Note: the PDK is modified. The flow below ran on IHP SG13G2 with a modified .lib file, in which the cells' delays, pin capacitances and power were randomly rescaled. The results are therefore not those of the original IHP SG13G2. The other PDK files (.lef, .gds, wire RC) are unchanged.

==> src/rtl/food_spawn_ctrl.sv <==
// food_spawn_ctrl: picks a random in-range grid cell, asks the snake whether it is free,
// and retries on collisions until it places food or runs out of attempts.
module food_spawn_ctrl #(
  parameter int X_BITS    = 8,
  parameter int Y_BITS    = 7,
  parameter int MAX_X     = 160,
  parameter int MAX_Y     = 120,
  parameter int MAX_TRIES = 16
) (
  input  logic              CLK,
  input  logic              RESET_N,
  input  logic              SPAWN_REQ,
  input  logic [X_BITS-1:0] LFSR_X,
  input  logic [Y_BITS-1:0] LFSR_Y,
  output logic              LFSR_SEED,
  output logic              CHK_REQ,
  output logic [X_BITS-1:0] CHK_X,
  output logic [Y_BITS-1:0] CHK_Y,
  input  logic              CHK_ACK,
  input  logic              CHK_HIT,
  output logic [X_BITS-1:0] FOOD_X,
  output logic [Y_BITS-1:0] FOOD_Y,
  output logic              FOOD_VALID,
  output logic              BUSY,
  output logic              SPAWN_FAIL
);
  typedef enum logic [2:0] {SEED, IDLE, SAMPLE, CHECK, FAIL} state_t;
  // Bounds widened by one bit so a limit of 2**BITS still compares correctly.
  localparam logic [X_BITS:0] MAX_XW = (X_BITS+1)'(MAX_X);
  localparam logic [Y_BITS:0] MAX_YW = (Y_BITS+1)'(MAX_Y);
  localparam logic [7:0]      MAX_TW = 8'(MAX_TRIES);
  state_t            state_q, state_d;
  logic              seed_q, seed_d;
  logic              chk_req_q, chk_req_d;
  logic [X_BITS-1:0] chk_x_q, chk_x_d;
  logic [Y_BITS-1:0] chk_y_q, chk_y_d;
  logic [X_BITS-1:0] food_x_q, food_x_d;
  logic [Y_BITS-1:0] food_y_q, food_y_d;
  logic              food_valid_q, food_valid_d;
  logic              busy_q, busy_d;
  logic              fail_q, fail_d;
  logic [7:0]        try_q, try_d;
  logic              in_range;
  logic [7:0]        try_inc;
  assign in_range = ({1'b0, LFSR_X} < MAX_XW) && ({1'b0, LFSR_Y} < MAX_YW);
  assign try_inc  = try_q + 8'd1;
  always_comb begin
    state_d      = state_q;
    chk_req_d    = chk_req_q;
    chk_x_d      = chk_x_q;
    chk_y_d      = chk_y_q;
    food_x_d     = food_x_q;
    food_y_d     = food_y_q;
    food_valid_d = food_valid_q;
    try_d        = try_q;
    case (state_q)
      SEED: state_d = IDLE;
      IDLE:
        if (SPAWN_REQ) begin
          food_valid_d = 1'b0;
          try_d        = 8'd0;
          state_d      = SAMPLE;
        end
      SAMPLE:
        if (in_range) begin
          chk_x_d   = LFSR_X;
          chk_y_d   = LFSR_Y;
          chk_req_d = 1'b1;
          state_d   = CHECK;
        end
      CHECK:
        if (CHK_ACK && chk_req_q) begin
          chk_req_d = 1'b0;
          if (!CHK_HIT) begin
            food_x_d     = chk_x_q;
            food_y_d     = chk_y_q;
            food_valid_d = 1'b1;
            state_d      = IDLE;
          end else begin
            try_d   = try_inc;
            state_d = (try_inc == MAX_TW) ? FAIL : SAMPLE;
          end
        end
      FAIL: state_d = IDLE;
      default: state_d = IDLE;
    endcase
    // Status outputs are registered images of the state being entered.
    seed_d = state_d == SEED;
    busy_d = state_d != IDLE;
    fail_d = state_d == FAIL;
  end
  always_ff @(posedge CLK or negedge RESET_N) begin
    if (!RESET_N) begin
      state_q      <= SEED;
      seed_q       <= 1'b1;
      chk_req_q    <= 1'b0;
      chk_x_q      <= '0;
      chk_y_q      <= '0;
      food_x_q     <= '0;
      food_y_q     <= '0;
      food_valid_q <= 1'b0;
      busy_q       <= 1'b1;
      fail_q       <= 1'b0;
      try_q        <= 8'd0;
    end else begin
      state_q      <= state_d;
      seed_q       <= seed_d;
      chk_req_q    <= chk_req_d;
      chk_x_q      <= chk_x_d;
      chk_y_q      <= chk_y_d;
      food_x_q     <= food_x_d;
      food_y_q     <= food_y_d;
      food_valid_q <= food_valid_d;
      busy_q       <= busy_d;
      fail_q       <= fail_d;
      try_q        <= try_d;
    end
  end
  assign LFSR_SEED  = seed_q;
  assign CHK_REQ    = chk_req_q;
  assign CHK_X      = chk_x_q;
  assign CHK_Y      = chk_y_q;
  assign FOOD_X     = food_x_q;
  assign FOOD_Y     = food_y_q;
  assign FOOD_VALID = food_valid_q;
  assign BUSY       = busy_q;
  assign SPAWN_FAIL = fail_q;
endmodule

==> config.mk <==
export PLATFORM = ihp-sg13g2
export DESIGN_NAME = food_spawn_ctrl
export DESIGN_NICKNAME = d
export VERILOG_FILES = /design/src/rtl/food_spawn_ctrl.sv
export SDC_FILE = /design/constraint.sdc
export NUM_CORES = 1
export LEC_CHECK = 0
export BUFFER_PORTS_ARGS = -buffer_cell sg13g2_buf_2
export CAP_MARGIN = 40
export CELL_PAD_IN_SITES_DETAIL_PLACEMENT = 0
export CELL_PAD_IN_SITES_GLOBAL_PLACEMENT = 2
export CORE_ASPECT_RATIO = 1.2
export CORE_MARGIN = 20
export CORE_UTILIZATION = 39
export CTS_CLUSTER_DIAMETER = 150
export DETAILED_ROUTE_END_ITERATION = 8
export GPL_ROUTABILITY_DRIVEN = 0
export GPL_TIMING_DRIVEN = 0
export LIB_FILES = /design/modified/sg13g2_stdcell_typ_1p20V_25C.lib
export MAX_ROUTING_LAYER = Metal4
export PLACE_DENSITY_LB_ADDON = 0.1
export SETUP_SLACK_MARGIN = 0.3
export SLEW_MARGIN = 10
export SYNTH_ARGS = -nofsm -noshare
export SYNTH_HDL_FRONTEND = slang
export SYNTH_SLANG_ARGS = --single-unit
==> constraint.sdc <==
create_clock -name CLK -period 1.5 [get_ports CLK]
set_input_delay 0.225 -clock CLK [delete_from_list [all_inputs] [get_ports CLK]]
set_output_delay 0.225 -clock CLK [all_outputs]
set_load 0.005 [all_outputs]
==> ihp-sg13g2_excerpts/config.mk <==
# Some lines of ihp-sg13g2/config.mk
# A value set with ?= is a default, which the design's own settings replace.
export DONT_USE_CELLS += \
sg13g2_lgcp_1 \
sg13g2_sighold \
sg13g2_slgcp_1 \
sg13g2_dfrbp_2
export IO_PLACER_V ?= Metal2
export IO_PLACER_H ?= Metal3
export MIN_ROUTING_LAYER    ?= Metal2
export MAX_ROUTING_LAYER    ?= Metal5
==> ihp-sg13g2_excerpts/tech.lef <==
# Some lines of ihp-sg13g2/lef/sg13g2_tech.lef
LAYER Metal2
  TYPE ROUTING ;
  DIRECTION VERTICAL ;
  PITCH 0.48 ;
  WIDTH 0.20 ;
END Metal2
LAYER Metal3
  TYPE ROUTING ;
  DIRECTION HORIZONTAL ;
  PITCH 0.42 ;
  WIDTH 0.20 ;
END Metal3
LAYER Metal4
  TYPE ROUTING ;
  DIRECTION VERTICAL ;
  PITCH 0.48 ;
  WIDTH 0.20 ;
END Metal4
LAYER Metal5
  TYPE ROUTING ;
  DIRECTION HORIZONTAL ;
  PITCH 0.42 ;
  WIDTH 0.20 ;
END Metal5
# Some lines of ihp-sg13g2/lef/sg13g2_stdcell.lef
SITE CoreSite
  CLASS CORE ;
  SIZE 0.48 BY 3.78 ;
END CoreSite
==> ihp-sg13g2_excerpts/setRC.tcl <==
# Some lines of ihp-sg13g2/setRC.tcl
# Resistance in kohm and capacitance in pF, per um of wire. Final timing uses extracted values instead.
set_layer_rc -layer Metal2 -resistance 2.53519E-03 -capacitance 1.69121E-04
set_layer_rc -layer Metal3 -resistance 1.54329E-03 -capacitance 1.82832E-04
set_layer_rc -layer Metal4 -resistance 6.31424E-04 -capacitance 1.66454E-04
set_layer_rc -layer Metal5 -resistance 6.84051E-04 -capacitance 8.57431E-05
set_wire_rc -signal -resistance 2.07259E-03 -capacitance 1.73072E-04
set_wire_rc -clock -resistance 2.48603E-03 -capacitance 1.44812E-04
==> ihp-sg13g2_excerpts/modified/cells.lib <==
/* modified .lib: these are not the original PDK's values */
/* Excerpt of the modified library that the flow read. Cells: for some kinds of gate, the type with
   the most instances after synthesis of the first run. Some cells of the worst setup path after
   synthesis of the first run are included. Some of that path's arcs have their delay table, with
   only the index points near the path's slews and loads. Where several tables fit an arc's edges,
   the slowest sets its delay; tables that set no delay on this path are left out. Further tables
   are examples, with their first few index points only. Everything else is left out. */
/* /design/modified/sg13g2_stdcell_typ_1p20V_25C.lib (modified) */
library (sg13g2_stdcell_typ_1p20V_25C) {
  delay_model : table_lookup;
  capacitive_load_unit (1,pf);
  leakage_power_unit : "1pW";
  time_unit : "1ns";
  voltage_unit : "1V";
  input_threshold_pct_fall : 50;
  input_threshold_pct_rise : 50;
  nom_voltage : 1.2;
  output_threshold_pct_fall : 50;
  output_threshold_pct_rise : 50;
  slew_lower_threshold_pct_fall : 20;
  slew_lower_threshold_pct_rise : 20;
  slew_upper_threshold_pct_fall : 80;
  slew_upper_threshold_pct_rise : 80;
  power_lut_template (POWER_7x7ds1) {
    variable_1 : input_transition_time;
    variable_2 : total_output_net_capacitance;
  }
  lu_table_template (TIMING_DELAY_7x7ds1) {
    variable_1 : input_net_transition;
    variable_2 : total_output_net_capacitance;
  }
  power_lut_template (passive_POWER_7x1ds1) {
    variable_1 : input_transition_time;
  }
  cell (sg13g2_a22oi_1) {
    area : 10.8486;
    cell_leakage_power : 273.564;
    pin (Y) {
      direction : "output";
      function : "!((A1*A2)+(B1*B2))";
      max_capacitance : 0.3;
      timing () {
        related_pin : "A1";
        timing_sense : negative_unate;
        timing_type : combinational;
        cell_rise (TIMING_DELAY_7x7ds1) {
          index_1 ("0.0186, 0.0966");
          index_2 ("0.001, 0.0234, 0.039");
          values ( \
            "0.0302822, 0.103908, 0.154415", \
            "0.0459357, 0.122559, 0.173275" \
          );
        }
      }
    }
    pin (A1) {
      direction : "input";
      capacitance : 0.00270014;
    }
    pin (A2) {
      direction : "input";
      capacitance : 0.00269325;
    }
    pin (B1) {
      direction : "input";
      capacitance : 0.00264295;
    }
    pin (B2) {
      direction : "input";
      capacitance : 0.00262339;
    }
  }
  cell (sg13g2_and4_1) {
    area : 14.5152;
    cell_leakage_power : 215.711;
    pin (X) {
      direction : "output";
      function : "(A*B*C*D)";
      max_capacitance : 0.3;
      timing () {
        related_pin : "A";
        timing_sense : positive_unate;
        timing_type : combinational;
        cell_rise (TIMING_DELAY_7x7ds1) {
          index_1 ("0.0186, 0.0966, 0.174");
          index_2 ("0.001, 0.0234");
          values ( \
            "0.0898886, 0.155354", \
            "0.113649, 0.179656", \
            "0.133056, 0.199787" \
          );
        }
      }
    }
    pin (A) {
      direction : "input";
      capacitance : 0.00196691;
    }
    pin (B) {
      direction : "input";
      capacitance : 0.00207151;
    }
    pin (C) {
      direction : "input";
      capacitance : 0.00206769;
    }
    pin (D) {
      direction : "input";
      capacitance : 0.00207429;
    }
  }
  cell (sg13g2_buf_1) {
    area : 7.2576;
    cell_leakage_power : 169.888;
    pin (X) {
      direction : "output";
      function : "A";
      max_capacitance : 0.3;
    }
    pin (A) {
      direction : "input";
      capacitance : 0.00203705;
    }
  }
  cell (sg13g2_buf_8) {
    area : 23.5872;
    pin (X) {
      direction : "output";
      function : "A";
      max_capacitance : 2.4;
      timing () {
        related_pin : "A";
        timing_sense : positive_unate;
        timing_type : combinational;
        cell_rise (TIMING_DELAY_7x7ds1) {
          index_1 ("0.174, 0.3294");
          index_2 ("0.001, 0.1872");
          values ( \
            "0.117093, 0.192313", \
            "0.152306, 0.231944" \
          );
        }
      }
    }
    pin (A) {
      direction : "input";
      capacitance : 0.0077092;
    }
  }
  cell (sg13g2_dfrbpq_1) {
    area : 48.9888;
    cell_leakage_power : 1046.56;
    pin (Q) {
      direction : "output";
      function : "IQ";
      max_capacitance : 0.3;
      timing () {
        related_pin : "CLK";
        timing_sense : non_unate;
        timing_type : rising_edge;
        cell_rise (TIMING_DELAY_7x7ds1) {
          index_1 ("0.0186, 0.0966");
          index_2 ("0.001, 0.0234");
          values ( \
            "0.12505, 0.177245", \
            "0.155106, 0.207762" \
          );
        }
      }
    }
    pin (CLK) {
      direction : "input";
      capacitance : 0.00224344;
      internal_power () {
        rise_power (passive_POWER_7x1ds1) {
          index_1 ("0.0186, 0.0966, 0.174");
          values ( \
            "0.00916884, 0.00884821, 0.00887013" \
          );
        }
      }
    }
    pin (D) {
      direction : "input";
      capacitance : 0.00114989;
    }
    pin (RESET_B) {
      direction : "input";
      capacitance : 0.00412019;
    }
    ff (IQ,IQN) {
      clear : "RESET_B'";
      clocked_on : "CLK";
      next_state : "D";
    }
  }
  cell (sg13g2_inv_1) {
    area : 5.4432;
    cell_leakage_power : 124.746;
    pin (Y) {
      direction : "output";
      function : "!(A)";
      max_capacitance : 0.3;
      timing () {
        related_pin : "A";
        timing_sense : negative_unate;
        timing_type : combinational;
        cell_rise (TIMING_DELAY_7x7ds1) {
          index_1 ("0.0186, 0.0966");
          index_2 ("0.001, 0.0234, 0.039");
          values ( \
            "0.0125445, 0.0517871, 0.0781636", \
            "0.0242984, 0.0777012, 0.105129" \
          );
        }
      }
    }
    pin (A) {
      direction : "input";
      capacitance : 0.00318287;
    }
  }
  cell (sg13g2_mux2_1) {
    area : 18.144;
    cell_leakage_power : 514.849;
    pin (X) {
      direction : "output";
      function : "(!S*A0)+(S*A1)";
      max_capacitance : 0.3;
      timing () {
        related_pin : "S";
        timing_sense : negative_unate;
        timing_type : combinational;
        when : "(A0 * !A1)";
        cell_fall (TIMING_DELAY_7x7ds1) {
          index_1 ("0.0186, 0.0966");
          index_2 ("0.001, 0.0234");
          values ( \
            "0.112272, 0.165794", \
            "0.139314, 0.192778" \
          );
        }
      }
      internal_power () {
        related_pin : "S";
        rise_power (POWER_7x7ds1) {
          index_1 ("0.0186, 0.0966, 0.174");
          index_2 ("0.001, 0.0234");
          values ( \
            "0.00726142, 0.0075659", \
            "0.00718834, 0.00747738", \
            "0.00716338, 0.00739578" \
          );
        }
      }
    }
    pin (A0) {
      direction : "input";
      capacitance : 0.00239127;
    }
    pin (A1) {
      direction : "input";
      capacitance : 0.00248076;
    }
    pin (S) {
      direction : "input";
      capacitance : 0.00434327;
    }
  }
  cell (sg13g2_nand2_2) {
    area : 10.8864;
    pin (Y) {
      direction : "output";
      function : "!(A*B)";
      max_capacitance : 0.6;
      timing () {
        related_pin : "A";
        timing_sense : negative_unate;
        timing_type : combinational;
        cell_fall (TIMING_DELAY_7x7ds1) {
          index_1 ("0.0186, 0.0966, 0.174");
          index_2 ("0.001, 0.0468");
          values ( \
            "0.0161002, 0.0745225", \
            "0.0282252, 0.0985333", \
            "0.0350665, 0.119389" \
          );
        }
      }
    }
    pin (A) {
      direction : "input";
      capacitance : 0.00492063;
    }
    pin (B) {
      direction : "input";
      capacitance : 0.00502755;
    }
  }
  cell (sg13g2_nand3_1) {
    area : 9.072;
    cell_leakage_power : 181.344;
    pin (Y) {
      direction : "output";
      function : "!(A*B*C)";
      max_capacitance : 0.3;
    }
    pin (A) {
      direction : "input";
      capacitance : 0.0025342;
    }
    pin (B) {
      direction : "input";
      capacitance : 0.00264835;
    }
    pin (C) {
      direction : "input";
      capacitance : 0.00262167;
    }
  }
  cell (sg13g2_nor2_1) {
    area : 7.2576;
    cell_leakage_power : 141.799;
    pin (Y) {
      direction : "output";
      function : "!(A+B)";
      max_capacitance : 0.3;
    }
    pin (A) {
      direction : "input";
      capacitance : 0.00261498;
    }
    pin (B) {
      direction : "input";
      capacitance : 0.00251039;
    }
  }
  cell (sg13g2_nor4_2) {
    area : 21.7728;
    pin (Y) {
      direction : "output";
      function : "!(A+B+C+D)";
      max_capacitance : 0.6;
      timing () {
        related_pin : "C";
        timing_sense : negative_unate;
        timing_type : combinational;
        cell_rise (TIMING_DELAY_7x7ds1) {
          index_1 ("0.0186, 0.0966, 0.174");
          index_2 ("0.001, 0.0468");
          values ( \
            "0.0768513, 0.307865", \
            "0.0967386, 0.329808", \
            "0.110107, 0.35021" \
          );
        }
      }
    }
    pin (A) {
      direction : "input";
      capacitance : 0.00495264;
    }
    pin (B) {
      direction : "input";
      capacitance : 0.00491676;
    }
    pin (C) {
      direction : "input";
      capacitance : 0.00487797;
    }
    pin (D) {
      direction : "input";
      capacitance : 0.00475921;
    }
  }
  cell (sg13g2_o21ai_1) {
    area : 9.072;
    cell_leakage_power : 301.403;
    pin (Y) {
      direction : "output";
      function : "!((A1+A2)*B1)";
      max_capacitance : 0.3;
      timing () {
        related_pin : "A1";
        timing_sense : negative_unate;
        timing_type : combinational;
        cell_rise (TIMING_DELAY_7x7ds1) {
          index_1 ("0.0186, 0.0966");
          index_2 ("0.001, 0.0234, 0.039");
          values ( \
            "0.0601573, 0.201264, 0.297886", \
            "0.0858135, 0.230429, 0.327305" \
          );
        }
      }
      internal_power () {
        related_pin : "B1";
        rise_power (POWER_7x7ds1) {
          index_1 ("0.0186, 0.0966");
          index_2 ("0.001, 0.0234, 0.039");
          values ( \
            "0.00155353, 0.00202463, 0.00201764", \
            "0.00141284, 0.00180812, 0.00184387" \
          );
        }
      }
    }
    pin (A1) {
      direction : "input";
      capacitance : 0.00354013;
    }
    pin (A2) {
      direction : "input";
      capacitance : 0.00350763;
    }
    pin (B1) {
      direction : "input";
      capacitance : 0.00337011;
    }
  }
  cell (sg13g2_or4_1) {
    area : 14.5152;
    cell_leakage_power : 218.432;
    pin (X) {
      direction : "output";
      function : "(A+B+C+D)";
      max_capacitance : 0.3;
      timing () {
        related_pin : "A";
        timing_sense : positive_unate;
        timing_type : combinational;
        cell_rise (TIMING_DELAY_7x7ds1) {
          index_1 ("0.0186, 0.0966");
          index_2 ("0.001, 0.0234");
          values ( \
            "0.062146, 0.126216", \
            "0.10178, 0.165709" \
          );
        }
      }
    }
    pin (A) {
      direction : "input";
      capacitance : 0.0020444;
    }
    pin (B) {
      direction : "input";
      capacitance : 0.00197275;
    }
    pin (C) {
      direction : "input";
      capacitance : 0.00194687;
    }
    pin (D) {
      direction : "input";
      capacitance : 0.00188201;
    }
  }
  cell (sg13g2_tiehi) {
    area : 7.2576;
    cell_leakage_power : 77.2279;
    pin (L_HI) {
      direction : "output";
      function : "1";
    }
  }
}
# results with the modified .lib
* Cells and area after synthesis of the first run, for the excerpt's cell types
** Cells by type
- dfrbpq_1 :: number 45, area 2204.5 sq um
- mux2_1 :: number 21, area 381.0 sq um
- inv_1 :: number 15, area 81.6 sq um
- o21ai_1 :: number 14, area 127.0 sq um
- nand3_1 :: number 9, area 81.6 sq um
- nor2_1 :: number 7, area 50.8 sq um
- a22oi_1 :: number 5, area 54.2 sq um
- and4_1 :: number 3, area 43.5 sq um
- buf_1 :: number 3, area 21.8 sq um
- buf_8 :: number 1, area 23.6 sq um
- nor4_2 :: number 1, area 21.8 sq um
- or4_1 :: number 1, area 14.5 sq um
- nand2_2 :: number 1, area 10.9 sq um
- tiehi :: number 1, area 7.3 sq um
- types not in the excerpt (16) :: number 39, area 440.9 sq um
- total :: number 166, area 3565.1 sq um

* Cell delays on the worst setup path before layout of the first run
No wires, ideal clock.
** Launch
- Kind :: input to register
- Input arrival :: 0.2250 ns
** Arc by arc
- nand2_2 :: timing arc A -> Y, edges rise -> fall, input transition 0.0000 ns, load capacitance 0.0068 pF, arc delay 0.0203 ns
- nor4_2 :: timing arc C -> Y, edges fall -> rise, input transition 0.0227 ns, load capacitance 0.0341 pF, arc delay 0.2449 ns
- buf_8 :: timing arc A -> X, edges rise -> rise, input transition 0.2861 ns, load capacitance 0.0432 pF, arc delay 0.1602 ns
- mux2_1 :: timing arc S -> X, edges rise -> fall, input transition 0.0456 ns, load capacitance 0.0012 pF, arc delay 0.1220 ns
** At the end point
- Arrival time :: 0.7724 ns
- Required time :: 1.4045 ns
- Slack :: 0.6321 ns

# results with the modified .lib
==> out/qor.csv, run 1 <==
stage;metric;value;unit
sta;Finish-stage setup viols;0;
worst_setup_path;CP Cell Sequence;nor2b_1 -> nand4_1 -> buf_2 -> buf_4 -> buf_1 -> mux2_1;
clock_tree;Clock H-tree levels;3;
cells_and_area;Layout Nets;262;
pwr;Sw Pwr;0.828;mW
clock_tree;CTS tree;built;
synthesis;Synth Warn #;1;
placement;PortBufs;54;
clock_tree;later-pin clock latency in the skew report;0.22;ns
drt;post-route ant nets;0;
drt;routed vias/inst;5.74;
sta;Final Cycle Share;0.724;
die;core area;0.00887;sq mm
cells_and_area;post-route cell area;0.00429;sq mm
placement;DP Cell Count;230;
cells_and_area;layout cell share with drive strength beyond 1;0.321;
die;Starting Density;0.402;
sta;RSZ-0062 raised after global routing;no;
sta;Min Hold Slack;0.138;ns
sta;post-layout min period;1.09;ns
worst_hold_path;worst hold path type;input pin to register;
clock_tree;clk buf depth;2;
worst_setup_path;Arr. time, crit path;1.22;ns
die;Die W;127;um
placement;dpl ws;0.133;ns
run;max-cap check violation count;0;
worst_setup_path;biggest cell delay along the critical path;0.20;ns
clock_tree;Post-CTS Setup Bufs;1;
cells_and_area;Filler cells;521;
pwr;Comb pwr share;0.263;
die;Die Height;145;um
drt;Metal2 wire length;4.06;mm
synthesis;Net Count, Synth;186;
drt;First-pass DRT Iterations;4;
sta;post-route clock skew;0.00560;ns
global_route;first-pass GRT wire length;10.8;mm
drt;total wire length;7.02;mm
drt;initial DRC count;67;
worst_setup_path;crit start category;register;
drt;DR WL Metal4;34;um
cells_and_area;area delta synth->final;20.4;%
clock_tree;clk slew on worst S/H paths;0.04;ns
global_route;GRT overflow;0;
clock_tree;post-CTS sizing;0;
worst_setup_path;CP Max Fanout;8;
synthesis;Synth Register Bits;45;
synthesis;Gate Count Post-Synth;166;
drt;Routed WL per cell;28.9;um
pwr;Static Leakage;441;nW
sta;hold violation total from the final report;0;
sta;max-fanout violation count;0;
drt;Via Count;1396;
placement;DP HPWL;5.52;mm
synthesis;Netlist cell types;30;
die;Tap Cells;0;
die;std cell rows;27;
synthesis;syn avg cell area;21.5;sq um
pwr;clock network fraction of design power;0.136;
global_route;largest net degree at the start of global routing;9;
cells_and_area;ant diodes;0;
clock_tree;Clk Tree Root Cell;buf_4;
synthesis;register area share after synthesis;0.618;
outcome;outcome;finished clean;
pwr;cell-internal power;2.68;mW
placement;placed inst area;0.00413;sq mm
drt;Metal3 wire len;2.93;mm
worst_setup_path;top cell family by delay on the critical path;buffers and inverters;
clock_tree;CTS Sinks;45;
clock_tree;CTS Buf Count;9;
worst_setup_path;Worst setup EP type;register;
pwr;Peak VDD IR;0.00915;V
worst_setup_path;Worst EP required;1.63;ns
pwr;pwr/cell area;817;mW/mm^2
sta;fin. max-slew vios;0;
worst_setup_path;slowest CP cell;dfrbpq_1;
worst_setup_path;crit path kind;register to register;
global_route;vias in the first global route;1542;
worst_setup_path;Buf/Inv on CP;3;
drt;# DRC;0;
pwr;sequential power share;0.600;
synthesis;Syn Std Cell Area;0.00357;sq mm
sta;min setup slack post-route;0.413;ns
pwr;switch share;0.236;
die;Top Ports;55;
sta;Slew @ Worst Pin;0.217;ns
cells_and_area;Finished Layout Cells;243;
worst_setup_path;flop2flop setup slack;0.41;ns
global_route;antenna violations before repair;0;
sta;setup TNS;0;ns
sta;maximum clock frequency;0.920;GHz
global_route;GRT Total Usage;0.0758;
die;die area;0.0184;sq mm
clock_tree;hold_buf cts;0;
sta;Slew headroom;0.913;
[worst min-delay path: cells and delay by family]
kind                   cells  cell delay (ns)
buffers and inverters      2             0.08
AOI/OAI and AO/OA          1             0.03
[layout make-up]
type,instances,area (sq um),area share
clock buffers,12,158,0.0368
inverters,16,92.5,0.0216
flip-flops and latches,45,2200,0.514
tie cells,1,7.26,0.00169
repair buffers,65,570,0.133
plain buffers,6,68.9,0.0161
multi-input cells,98,1190,0.278
[power groups by stage]
stage                     logic, mW  registers [mW]  clock network (mW)
after global routing           1.04            2.15               0.539
after floorplan               0.449            2.09                   0
after CTS                     0.960            2.12               0.501
after global placement        0.918            2.11                   0
final                         0.924            2.11               0.479
after detailed placement      0.952            2.13                   0
[kinds of logic after synthesis]
logic type	after synthesis	share of synthesized area
AO/OA/AOI/OAI	24	0.0646
multiplexers	27	0.140
buffers and inverters	22	0.0453
AND/OR/NAND/NOR	47	0.129
other	1	0.00204
flip-flops	45	0.618
[cells in the final DEF, fill, tap and decap left out, types with 2 or more instances in the layout]
master    Yosys  routed
a21oi_1       4       4
a22oi_1       5       5
and2_1        2       2
and4_1        3       3
buf_1         3      14
buf_2         1      58
buf_4         1      10
dfrbpq_1     45      45
inv_1        15      15
mux2_1       21      21
mux2_2        6       6
nand2_1       5       5
nand3_1       9       9
nand3b_1      2       2
nand4_1       4       4
nor2_1        7       7
nor2b_1       6       6
nor3_1        2       2
o21ai_1      14      14
[registers in the layout (all words and copies together), names as in the netlist]
| signal | cells |
|---|---|
| CHK_Y | 7 |
| try_q | 8 |
| state_q | 2 |
| FOOD_X | 8 |
| CHK_REQ | 1 |
| BUSY | 1 |
| CHK_X | 8 |
| SPAWN_FAIL | 1 |
| FOOD_Y | 7 |
| FOOD_VALID | 1 |
| LFSR_SEED | 1 |
[through the flow]
stage | power [mW] | utilization
floorplan | 2.54 | -
global placement | 3.03 | 0.457
detailed placement | 3.08 | 0.466
CTS | 3.58 | 0.484
global route | 3.74 | 0.484
finish | 3.51 | 0.484
[routing by layer]
layer	part of all wire	vias up	track usage
Metal5	0	-	-
Metal2	0.58	621	0.146
Metal4	0.0048	0	0
Metal1	-	766	-
Metal3	0.42	9	0.0804
[worst paths after layout]
| path | start | end | cells past startpoint |
|---|---|---|---|
| hold reg to reg | CHK_Y[6] | CHK_Y[6] | 2 |
| max in group asynchronous | RESET_N | FOOD_Y[3] | 3 |
| setup / recovery | state_q[1] | CHK_X[6] | 6 |
| hold / removal | LFSR_Y[3] | CHK_Y[3] | 3 |
| setup reg to reg | state_q[1] | CHK_X[6] | 6 |
| min in group asynchronous | RESET_N | try_q[2] | 2 |
[cells in the mapped netlist]
library cell,count,share of area
or4_1,1,0.0041
nor3_1,2,0.0051
inv_1,15,0.023
nand3_1,9,0.023
buf_4,1,0.0041
tiehi,1,0.0020
and4_1,3,0.012
and2_1,2,0.0051
nand2_1,5,0.010
nand4_1,4,0.012
a21oi_1,4,0.010
buf_1,3,0.0061
nand2_2,1,0.0031
nor4_1,1,0.0031
nand2b_1,1,0.0025
buf_8,1,0.0066
a21o_1,1,0.0036
nor2b_1,6,0.015
mux2_2,6,0.034
mux2_1,21,0.11
o21ai_1,14,0.036
dfrbpq_1,45,0.62
a22oi_1,5,0.015
inv_4,1,0.0031
nor4_2,1,0.0061
buf_2,1,0.0025
nor2_1,7,0.014
or2_1,1,0.0025
and3_1,1,0.0036
nand3b_1,2,0.0071
No activity file was read; power rests on OpenSTA's default activity.
==> run 2, diff against run 1 <==
- ABC_AREA: default -> 1
- CORE_UTILIZATION: 39 -> 34
- clock period: 1.5 -> 1.07 ns (I/O delays scaled with it)
# results with the modified .lib
==> run 2 against run 1 <==
Against the previous run:
- critical path depth rose by 3
- sequential cell count stayed put
- fmax grew 51%
- sequential share of layout area decreased by 2.5 points
- non-clock buffer count is 10 higher
- clock power is 45% higher
- count of clock-buffer cells in the layout is the same
- synthesized cell count increased by 27%
- area after synthesis is 1.3% higher
- die area rose by 11%
- register-to-register slack worse by 0.06 ns
- routed wire length rose by 8.8%
- critical path type unchanged
- largest power group unchanged
==> out/qor.csv, run 2 <==
stage;metric;value;unit
sta;max-fanout violation count;0;
synthesis;Gate Count Post-Synth;211;
sta;Finish-stage setup viols;0;
drt;Routed WL per cell;25.7;um
sta;Min Hold Slack;0.0617;ns
sta;setup TNS;0;ns
drt;initial DRC count;55;
synthesis;largest cells by area after synthesis;dfrbpq_1 61%, nand2_1 8.8%, o21ai_1 8.3%, inv_1 5.3%, buf_8 3.9%;
drt;post-route ant nets;0;
clock_tree;CTS Buf Count;9;
global_route;vias in the first global route;1770;
cells_and_area;Filler cells;659;
clock_tree;CTS Sinks;45;
drt;total wire length;7.64;mm
cells_and_area;layout cell share with drive strength beyond 1;0.296;
sta;post-layout min period;0.721;ns
drt;DR WL Metal4;54;um
synthesis;Net Count, Synth;231;
die;std cell rows;29;
synthesis;synth cell count leaders;45 x dfrbpq_1, 44 x nand2_1, 35 x inv_1;
clock_tree;hold_buf cts;0;
die;Die Height;153;um
drt;routed vias/inst;5.36;
clock_tree;later-pin clock latency in the skew report;0.23;ns
synthesis;most common cell in the netlist;dfrbpq_1;
sta;fin. max-slew vios;0;
die;Starting Density;0.352;
die;Top Ports;55;
drt;First-pass DRT Iterations;4;
pwr;pwr/cell area;561;mW/mm^2
placement;PortBufs;54;
sta;RSZ-0062 raised after global routing;no;
sta;hold violation total from the final report;0;
drt;Metal2 wire length;4.07;mm
synthesis;Syn Std Cell Area;0.00361;sq mm
clock_tree;Clock H-tree levels;3;
drt;Via Count;1593;
cells_and_area;commonest cells after routing, fill and taps aside;57 x buf_2, 44 x nand2_1, 43 x dfrbpq_1;
global_route;antenna violations before repair;0;
global_route;first-pass GRT wire length;11.7;mm
global_route;largest net degree at the start of global routing;9;
die;core area;0.0103;sq mm
synthesis;cell taking the most area after synthesis;dfrbpq_1;
sta;post-route clock skew;0.00366;ns
clock_tree;CTS tree;built;
cells_and_area;FF/Latch Area;0.00221;sq mm
placement;DP HPWL;5.97;mm
cells_and_area;ant diodes;0;
synthesis;Synth Register Bits;45;
clock_tree;Clk Tree Root Cell;buf_4;
worst_setup_path;crit start category;register;
pwr;Peak VDD IR;0.00629;V
drt;# DRC;0;
die;Die W;134;um
clock_tree;clk slew on worst S/H paths;0.04;ns
synthesis;ys flop type;dfrbpq_1;
die;die area;0.0205;sq mm
die;Tap Cells;0;
synthesis;syn avg cell area;17.1;sq um
synthesis;post-synth top area share;0.611;
placement;placed inst area;0.00421;sq mm
sta;Final Cycle Share;0.674;
worst_setup_path;CP Max Fanout;8;
sta;Slew headroom;0.909;
worst_setup_path;Worst setup EP type;register;
cells_and_area;most common cell after layout, fill and taps aside;buf_2;
sta;maximum clock frequency;1.39;GHz
global_route;GRT overflow;0;
worst_setup_path;flop2flop setup slack;0.35;ns
worst_hold_path;worst hold path type;input pin to register;
cells_and_area;post-route cell area;0.00452;sq mm
synthesis;Synth Warn #;1;
drt;Metal3 wire len;3.52;mm
pwr;Static Leakage;536;nW
outcome;outcome;finished clean;
sta;Slew @ Worst Pin;0.228;ns
clock_tree;clk buf depth;2;
cells_and_area;Layout Nets;316;
worst_setup_path;Arr. time, crit path;0.86;ns
global_route;GRT Total Usage;0.0745;
synthesis;register area share after synthesis;0.611;
cells_and_area;area delta synth->final;25.1;%
worst_setup_path;crit path kind;register to register;
worst_setup_path;Worst EP required;1.21;ns
cells_and_area;area of the multi-input gates;0.00102;sq mm
run;max-cap check violation count;0;
synthesis;Netlist cell types;20;
## run 2: cell types whose count changed after synthesis, moves of 3 or more
cell	delta
and4_1	-3
inv_2	+4
mux2_2	-6
inv_1	+20
nor2b_1	-4
o21ai_1	+19
buf_1	-3
mux2_1	-21
nor2_1	-3
nand2_1	+39
nand3_1	+6
buf_8	+5
## run 2: critical path, cell delays in order (launching register included)
cell and delay, ns:
dfrbpq_2 0.16, inv_2 0.02, nand3_1 0.05, inv_2 0.03, nand2b_2 0.04, a22oi_1 0.06, buf_8 0.08, buf_4 0.10
nand2_1 0.04, nor2b_1 0.05
## run 2: path summary, 6_finish.rpt
path	start	to	cells after the start
max in group asynchronous	RESET_N	try_q[2]	4
min in group asynchronous	RESET_N	try_q[7]	3
min	LFSR_Y[2]	CHK_Y[2]	3
max	SPAWN_FAIL	try_q[3]	9
min reg2reg	FOOD_VALID	FOOD_VALID	2
max reg2reg	SPAWN_FAIL	try_q[3]	9
## run 2: through the flow
| step | std cells | power, mW | worst slack (ns) | util |
|---|---|---|---|---|
| after detailed placement | 280 | 1.86 | 0.165 | 0.410 |
| after global placement | 265 | 1.86 | 0.203 | 0.400 |
| after global routing | 297 | 2.63 | 0.303 | 0.440 |
| after CTS | 292 | 2.56 | 0.292 | 0.428 |
| final | 297 | 2.53 | 0.349 | 0.440 |
| after floorplan | 211 | 1.81 | 0.485 | - |
## run 2: what timing repair did
item | CTS | global route
pin swaps | 0 | 2
setup endpoints to repair | 36 | 36
gates resized for setup | 10 | 11
setup buffers | 0 | 5
## run 2: cell type report
type | count | share of cell area
buffer | 7 | 0.0346
clock buffer | 12 | 0.0350
inverter | 39 | 0.0486
multi-input combinational | 119 | 0.227
sequential | 45 | 0.489
tie | 1 | 0.00161
timing repair buffer | 74 | 0.165
## run 2: cell families after synthesis
logic type,after synthesis,share of synthesized area
AO/OA/AOI/OAI,43,0.111
buffers and inverters,46,0.104
flip-flops,45,0.611
other,1,0.00201
AND/OR/NAND/NOR,76,0.173
## run 2: metal layers
metal,track usage,vias up,share of wire
Metal2,0.133,705,0.53
Metal3,0.0866,8,0.46
Metal1,-,880,-
Metal4,0,0,0.0071
Metal5,-,-,0
## run 2: where the power goes
part	total (mW)	internal, mW	switching (mW)
Combinational	0.0567	0.0234	0.0333
Clock	0.693	0.347	0.346
Sequential	1.78	1.78	0.000245
Total	2.53	2.15	0.379
